<file path="src/rtl/keypad_scanner.sv">
// 4x4 matrix keypad scanner: drives active-low columns, debounces presses and
// releases on the synchronized active-low rows, and strobes the hex code of each accepted key.
module keypad_scanner #(
  parameter int unsigned SCAN_DIV     = 50000,
  parameter int unsigned DEBOUNCE_CNT = 250000
) (
  input  logic       clock,
  input  logic       reset_n,
  input  logic [3:0] keyboard,
  output logic [3:0] column,
  output logic [1:0] counter,
  output logic [3:0] key_code,
  output logic       key_valid,
  output logic       key_held
);

  localparam int unsigned DwellW = $clog2(SCAN_DIV);
  localparam int unsigned CntW   = $clog2(DEBOUNCE_CNT + 1);
  localparam logic [DwellW-1:0] DwellLast = DwellW'(SCAN_DIV - 1);
  localparam logic [CntW-1:0]   CntLast   = CntW'(DEBOUNCE_CNT - 1);

  typedef enum logic [1:0] {StScan, StDebounce, StHeld} state_e;

  state_e            state_q, state_d;
  logic [3:0]        kb_meta_q, kb_sync_q;
  logic [DwellW-1:0] dwell_q, dwell_d;
  logic [CntW-1:0]   cnt_q, cnt_d;
  logic [1:0]        idx_q, idx_d;
  logic [3:0]        pattern_q, pattern_d;
  logic [3:0]        code_q, code_d;
  logic              valid_q, valid_d;
  logic              held_q, held_d;
  logic              sync_valid;
  logic [1:0]        row_idx;

  // A usable press is exactly one row pulled low.
  always_comb begin
    sync_valid = 1'b0;
    case (kb_sync_q)
      4'b1110, 4'b1101, 4'b1011, 4'b0111: sync_valid = 1'b1;
      default:                            sync_valid = 1'b0;
    endcase
  end

  always_comb begin
    row_idx = 2'd0;
    case (pattern_q)
      4'b1101: row_idx = 2'd1;
      4'b1011: row_idx = 2'd2;
      4'b0111: row_idx = 2'd3;
      default: row_idx = 2'd0;
    endcase
  end

  always_comb begin
    state_d   = state_q;
    dwell_d   = dwell_q;
    cnt_d     = cnt_q;
    idx_d     = idx_q;
    pattern_d = pattern_q;
    code_d    = code_q;
    valid_d   = 1'b0;
    held_d    = held_q;
    unique case (state_q)
      StScan: begin
        if (dwell_q == DwellLast) begin
          dwell_d = '0;
          if (sync_valid) begin
            pattern_d = kb_sync_q;
            cnt_d     = '0;
            state_d   = StDebounce;
          end else begin
            idx_d = idx_q + 2'd1;
          end
        end else begin
          dwell_d = dwell_q + DwellW'(1);
        end
      end
      StDebounce: begin
        if (kb_sync_q == pattern_q) begin
          if (cnt_q == CntLast) begin
            state_d = StHeld;
            cnt_d   = '0;
            code_d  = {row_idx, 2'b00} + {2'b00, idx_q} + 4'd1;
            valid_d = 1'b1;
            held_d  = 1'b1;
          end else begin
            cnt_d = cnt_q + CntW'(1);
          end
        end else begin
          state_d = StScan;
          idx_d   = idx_q + 2'd1;
          dwell_d = '0;
        end
      end
      StHeld: begin
        // Column stays frozen, so other keys are invisible until release completes.
        if (kb_sync_q == 4'b1111) begin
          if (cnt_q == CntLast) begin
            state_d = StScan;
            held_d  = 1'b0;
            idx_d   = idx_q + 2'd1;
            dwell_d = '0;
            cnt_d   = '0;
          end else begin
            cnt_d = cnt_q + CntW'(1);
          end
        end else begin
          cnt_d = '0;
        end
      end
      default: state_d = StScan;
    endcase
  end

  always_ff @(posedge clock) begin
    if (!reset_n) begin
      state_q   <= StScan;
      kb_meta_q <= 4'b1111;
      kb_sync_q <= 4'b1111;
      dwell_q   <= '0;
      cnt_q     <= '0;
      idx_q     <= 2'd0;
      pattern_q <= 4'b1111;
      code_q    <= 4'd0;
      valid_q   <= 1'b0;
      held_q    <= 1'b0;
    end else begin
      state_q   <= state_d;
      kb_meta_q <= keyboard;
      kb_sync_q <= kb_meta_q;
      dwell_q   <= dwell_d;
      cnt_q     <= cnt_d;
      idx_q     <= idx_d;
      pattern_q <= pattern_d;
      code_q    <= code_d;
      valid_q   <= valid_d;
      held_q    <= held_d;
    end
  end

  assign column    = ~(4'b0001 << idx_q);
  assign counter   = idx_q;
  assign key_code  = code_q;
  assign key_valid = valid_q;
  assign key_held  = held_q;

endmodule
</file>
<file path="config.mk">
export PLATFORM = asap7
export DESIGN_NAME = keypad_scanner
export DESIGN_NICKNAME = d
export VERILOG_FILES = /design/src/rtl/keypad_scanner.sv
export SDC_FILE = /design/constraint.sdc
export NUM_CORES = 1
export LEC_CHECK = 0
export BUFFER_PORTS_ARGS = -buffer_cell BUFx2_ASAP7_75t_R
export CAP_MARGIN = 20
export CORE_UTILIZATION = 40
export CORNER = TC
export CTS_CLUSTER_DIAMETER = 30
export DETAILED_ROUTE_END_ITERATION = 16
export GPL_TIMING_DRIVEN = 0
export PLACE_DENSITY_LB_ADDON = 0.15
export SYNTH_ARGS = -nofsm -noshare
export SYNTH_HDL_FRONTEND = slang
export SYNTH_SLANG_ARGS = --single-unit
</file>
<file path="constraint.sdc">
# times in ps, capacitances in fF
create_clock -name clock -period 470 [get_ports clock]
set_input_delay 94 -clock clock [delete_from_list [all_inputs] [get_ports clock]]
set_output_delay 94 -clock clock [all_outputs]
set_load 5 [all_outputs]
</file>
* Word level (Yosys, flattened, before mapping) *
Cells that the tools add are included.

word-level totals
  output and inout bits = 12
  bits of input ports = 6
  word-level logic and storage cells = 83
  register bits after elaboration = 56

operators by class
  reductions and logical operators = 12
  shift-type cells = 1
  $add $sub $neg = 5
  bitwise gates (word level) = 1
  muxes and demuxes = 32
  eq/ne operators = 22

operator list
  operator                                                                count
  18-bit 2-to-1 mux                                                       5
  16-bit 2-to-1 mux                                                       4
  18-bit one-hot mux with 3 select lines                                  1
  16-bit one-hot mux with 3 select lines                                  1
  4-bit equality test (second input constant)                             6
  2-bit 2-to-1 mux                                                        11
  18-bit by 1-bit adder with 18-bit output (second input constant)        1
  18-bit equality test (second input constant)                            1
  2-bit one-hot mux with 3 select lines                                   3
  16-bit by 1-bit adder with 16-bit output (second input constant)        1
  16-bit equality test (second input constant)                            1
  2-bit inequality test (second input constant)                           8
  5-bit AND reduction                                                     2
  3-bit AND reduction                                                     3
  4-bit by 3-bit equality test with 1-bit output (second input constant)  2
  4-bit AND reduction                                                     2
  1-bit 2-to-1 mux                                                        6
  6-bit AND reduction                                                     1
  4-bit by 1-bit adder with 4-bit output (second input constant)          1
  4-bit by 2-bit adder with 4-bit output                                  1
  4-bit equality test                                                     1
  4-bit inverter                                                          1
  4-bit OR reduction                                                      1
  1-bit by 2-bit << shifter with 4-bit output (first input constant)      1
  8 further kinds                                                         8

* Depth between registers and ports, before layout *
  word-level depth = 6
  gate-level depth with buffers = 8
  depth with buffers taken out = 6

* Least setup slack after synthesis *
Ideal clock, no wire load.

  path kind = register to register
  start = register dwell_q[0]
  end = register cnt_q[15]
  buffers on the path = 2
  clock period less this slack = 352.8 ps
  data arrival time = 331.9 ps
  stages on the path, launching flop included = 9
  required time = 449.1 ps
  slack = 117.2 ps
  setup time = 20.9 ps
  cell sequence = DFFHQNx1 OR4x1 OR5x1 OR3x1 OA21x2 BUFx6f BUFx6f OR4x1 AOI21x1

between the ends
  longest elaborated chain between the ends = 3

RTL lines
  item                                    RTL line  source
  start: declaration                      26        logic [DwellW-1:0] dwell_q, dwell_d;
  start signal: assignment                132       dwell_q <= dwell_d;
  16-bit equality test                    66        if (dwell_q == DwellLast) begin
  2-bit inequality test (no source line)  -
  4-bit AND reduction (no source line)    -
  end signal: assignment                  133       cnt_q <= cnt_d;
  end: declaration                        27        logic [CntW-1:0] cnt_q, cnt_d;

Every way passes these cells.
A chain may end at the register's enable or synchronous reset.

* Worst setup path in the final report *
  start = register dwell_q[0]
  end = register cnt_q[9]

Same word-level chain as after synthesis.

==> results.tsv <==
stage	metric	value	unit
layout	fin_cells	478	
floorplanning	start_util	40.40	%
layout	area_delta_synth_final	9.113	%
pwr	seqPwrFrac	62.6	%
clock_tree	cts_setup_buffers	0	
clock_tree	cts_hold_buffers	0	
detailed_routing	wl	975	µm
worst_setup_path	reg2reg_from	dwell_q[0]	
pwr	power.density	4419	nW/µm²
pwr	combPwrFrac	6.2	%
pwr	p_leak	47.78	nW
yosys	yosys_most_used_dff	DFFHQNx1	
layout	ff_latch_area	16.33	µm²
pwr	ir_drop	2634	µV
placed_design	place.gp.congestion	0.5570	
sta	holdWs	45.08	ps
worst_setup_path	cp_cell_sequence	OR4x1 > OR5x1 > NOR3x1 > AO21x1 > BUFx2 > BUFx2 > AND3x1 > OA21x2	
clock_tree	cts_buffers	5	
worst_setup_path	cp_common_cell	BUFx2	
layout	diodes	0	
detailed_routing	viasPerCell	7.230	
clock_tree	clockBufferDepth	2	
yosys	postSynthCellCount	374	
worst_hold_path	min_from	kb_meta_q[3]	
layout	fin_area	51.67	µm²
yosys	yosys.area_share.xor_xnor	4.403	%
clock_tree	cts-resized-gates	0	
worst_setup_path	crit_arrival	438	ps
pwr	power.switching	0.05349	mW
grt	grt_pass1_wl	1529	µm
layout	drive_gt1_share	30.40	%
clock_tree	cts_tree	done	
clock_tree	clk_latency	61	ps
worst_hold_path	holdPathEnd	kb_sync_q[3]	
yosys	synth_top_cell_by_area	DFFHQNx1	
worst_setup_path	reg2reg_setup_slack	82	ps
yosys	synthSimpleGateAreaFrac	29.06	%
worst_setup_path	rr_worst_depth	8	
worst_setup_path	cp_num_buf_inv	2	
sta	fmax	2578	MHz
placed_design	dp_hpwl	699.7	µm
yosys	synth_area	47.36	µm²
floorplanning	num_rows	40	
yosys	synthTopCellsByCount	DFFHQNx1 (56), INVx1 (44), NAND2x1 (28)	
sta	hold_viol	0	
worst_hold_path	whs_path_depth	1	
pwr	swShare	23.42	%
worst_setup_path	critical_path_class	reg2reg	
grt	grt_pass1_vias	3065	
worst_setup_path	cp_slowest_cell	DFFHQNx1	
detailed_routing	wl_per_cell	2.040	µm
worst_setup_path	cp-start-kind	flop	
worst_setup_path	r2r_end	cnt_q[9]	
layout	multi_input_area	27.37	µm²
sta	relSlewSlack	68.72	%
clock_tree	clock_sinks	56	
detailed_routing	dr_total_vias	3456	
yosys	ys_warn_count	1	
grt	grt_start_max_net_pins	16	
yosys	synth.distinct_cells	33	
yosys	syn_nets	380	
yosys	synthArstFlopShare	0	%
yosys	synthAdderAreaFrac	0	%
floorplanning	dieArea	165.9	µm²
worst_setup_path	path_delay_family	simple AND/OR/NAND/NOR gates	
sta	setup-tns-final	0	ps
flow_run	cap_viol_max_count	0	
worst_hold_path	worstHoldPathType	reg2reg	
layout	nets	404	
worst_setup_path	critPathCaptureType	flop	
sta	slew_violations	0	
floorplanning	dieWidth	12.88	µm
clock_tree	ctsRootBufferMaster	BUFx4	
sta	fin_crit_sh	82.54	%
floorplanning	core	117.2	µm²
grt	overflow	0	
worst_setup_path	cpPeakStageDelay	72	ps
yosys	syn_avg_cell_area	0.1266	µm²
yosys	ys_seq_area_share	34.48	%
detailed_routing	drc_errors	0	
clock_tree	h-tree-depth	2	
grt	track_usage	7.294	%
placed_design	post_dp_cell_area	50.93	µm²
sta	finalSetupViolCount	0	
yosys	yosysTopAreaCellShare	34.48	%
pwr	internal_power	0.1748	mW
outcome	status	complete, no violations	
yosys	synth_comb_area_leader	simple AND/OR/NAND/NOR gates	
placed_design	io_buffers	17	
worst_setup_path	critical_path_required	520	ps
yosys	synthTopCellsByArea	DFFHQNx1 (34%), NAND2x1 (5.2%), OA21x2 (4.3%), OR3x1 (4.2%), INVx1 (4.1%)	
clock_tree	path_clk_slew	29	ps
sta	fin_skew	4.276	ps
pwr	clockPowerShare	31.2	%
layout	fillers	591	
sta	rsz0062_at_grt	false	
floorplanning	io_pins	18	
sta	fin_crit	387.9	ps
worst_setup_path	crit_fanout	10	
yosys	synth_compound_gate_area_share	24.32	%
placed_design	dp.cells	471	
yosys	yosysMostFrequentCell	DFFHQNx1	
sta	tightest_slew	100.1	ps
detailed_routing	ant_nets	0	
detailed_routing	drt_iter0_drc	119	
detailed_routing	drt_pre_antenna_iters	4	
yosys	ys_ff_latch	56	
floorplanning	fp.dieH	12.88	µm
-- power by group through the flow --
stage | Combinational [mW] | Clock [mW] | Sequential (mW)
after floorplan | 0.0115 | 0 | 0.149
after global placement | 0.0140 | 0 | 0.149
after detailed placement | 0.0142 | 0 | 0.149
after CTS | 0.0142 | 0.0729 | 0.143
after global routing | 0.0148 | 0.0766 | 0.143
final | 0.0142 | 0.0713 | 0.143
-- through the flow --
stage / utilization, % / setup slack (ps) / total power, mW
after floorplan: - / 117.2 / 0.1603
after global placement: 43.45 / 89.87 / 0.1630
after detailed placement: 43.45 / 87.84 / 0.1633
after CTS: 44.08 / 86.99 / 0.2300
after global routing: 44.08 / 74.44 / 0.2343
final: 44.08 / 82.05 / 0.2283
-- registers in the layout (all words and copies together), names as in the netlist, 2 cells and up --
signal	cells
cnt_q	18
dwell_q	16
kb_meta_q	4
kb_sync_q	4
key_code	4
pattern_q	4
counter	2
state_q	2
-- per-layer routing --
| layer | vias up | GRT usage, % | wire [µm] |
|---|---|---|---|
| M7 | - | 0 | 0 |
| M6 | 0 | 0 | 0 |
| M5 | 0 | 1.349 | 12 |
| M4 | 8 | 2.296 | 72 |
| M3 | 145 | 13.93 | 460 |
| M2 | 1916 | 17.94 | 430 |
| M1 | 1387 | - | - |
-- logic make-up after synthesis --
logic type,after synthesis
AND/OR/NAND/NOR,145
AO/OA/AOI/OAI,95
buffers and inverters,65
flip-flops,56
XOR/XNOR,13
-- placed cells by master (no fill, tap or decap), types with 12 or more instances in the layout --
cell,n
AND3x1,18
AO21x1,18
DFFHQNx1,56
OA21x2,20
OR3x1,23
NOR2x1,12
AOI21x1,12
NAND2x1,28
XNOR2x2,12
BUFx2,34
OR4x1,18
INVx1,44
-- worst reg2reg max path, stage delays in order, from the launching register on --
cell      delay (ps)
DFFHQNx1          72
OR4x1             54
OR5x1             64
NOR3x1            30
AO21x1            26
BUFx2             33
BUFx2             43
AND3x1            35
OA21x2            21
-- cell type report --
class,count,share of cell area [%]
clock buffer,7,1.439
multi-input combinational,253,52.96
tap,80,4.515
timing repair buffer,17,2.398
inverter,44,3.725
buffer,21,3.358
sequential,56,31.60
-- worst max path at each step --
stage / startpoint / to / slack (ps) / cells after the start
finish: dwell_q[0] / cnt_q[9] / 82 / 8
global route: dwell_q[0] / cnt_q[9] / 74 / 8
CTS: dwell_q[0] / cnt_q[9] / 87 / 8
detailed placement: dwell_q[0] / cnt_q[9] / 88 / 8
global placement: dwell_q[0] / cnt_q[9] / 90 / 8
floorplan: dwell_q[0] / cnt_q[15] / 117 / 8
Note: power is estimated with default switching activity, not from simulation.
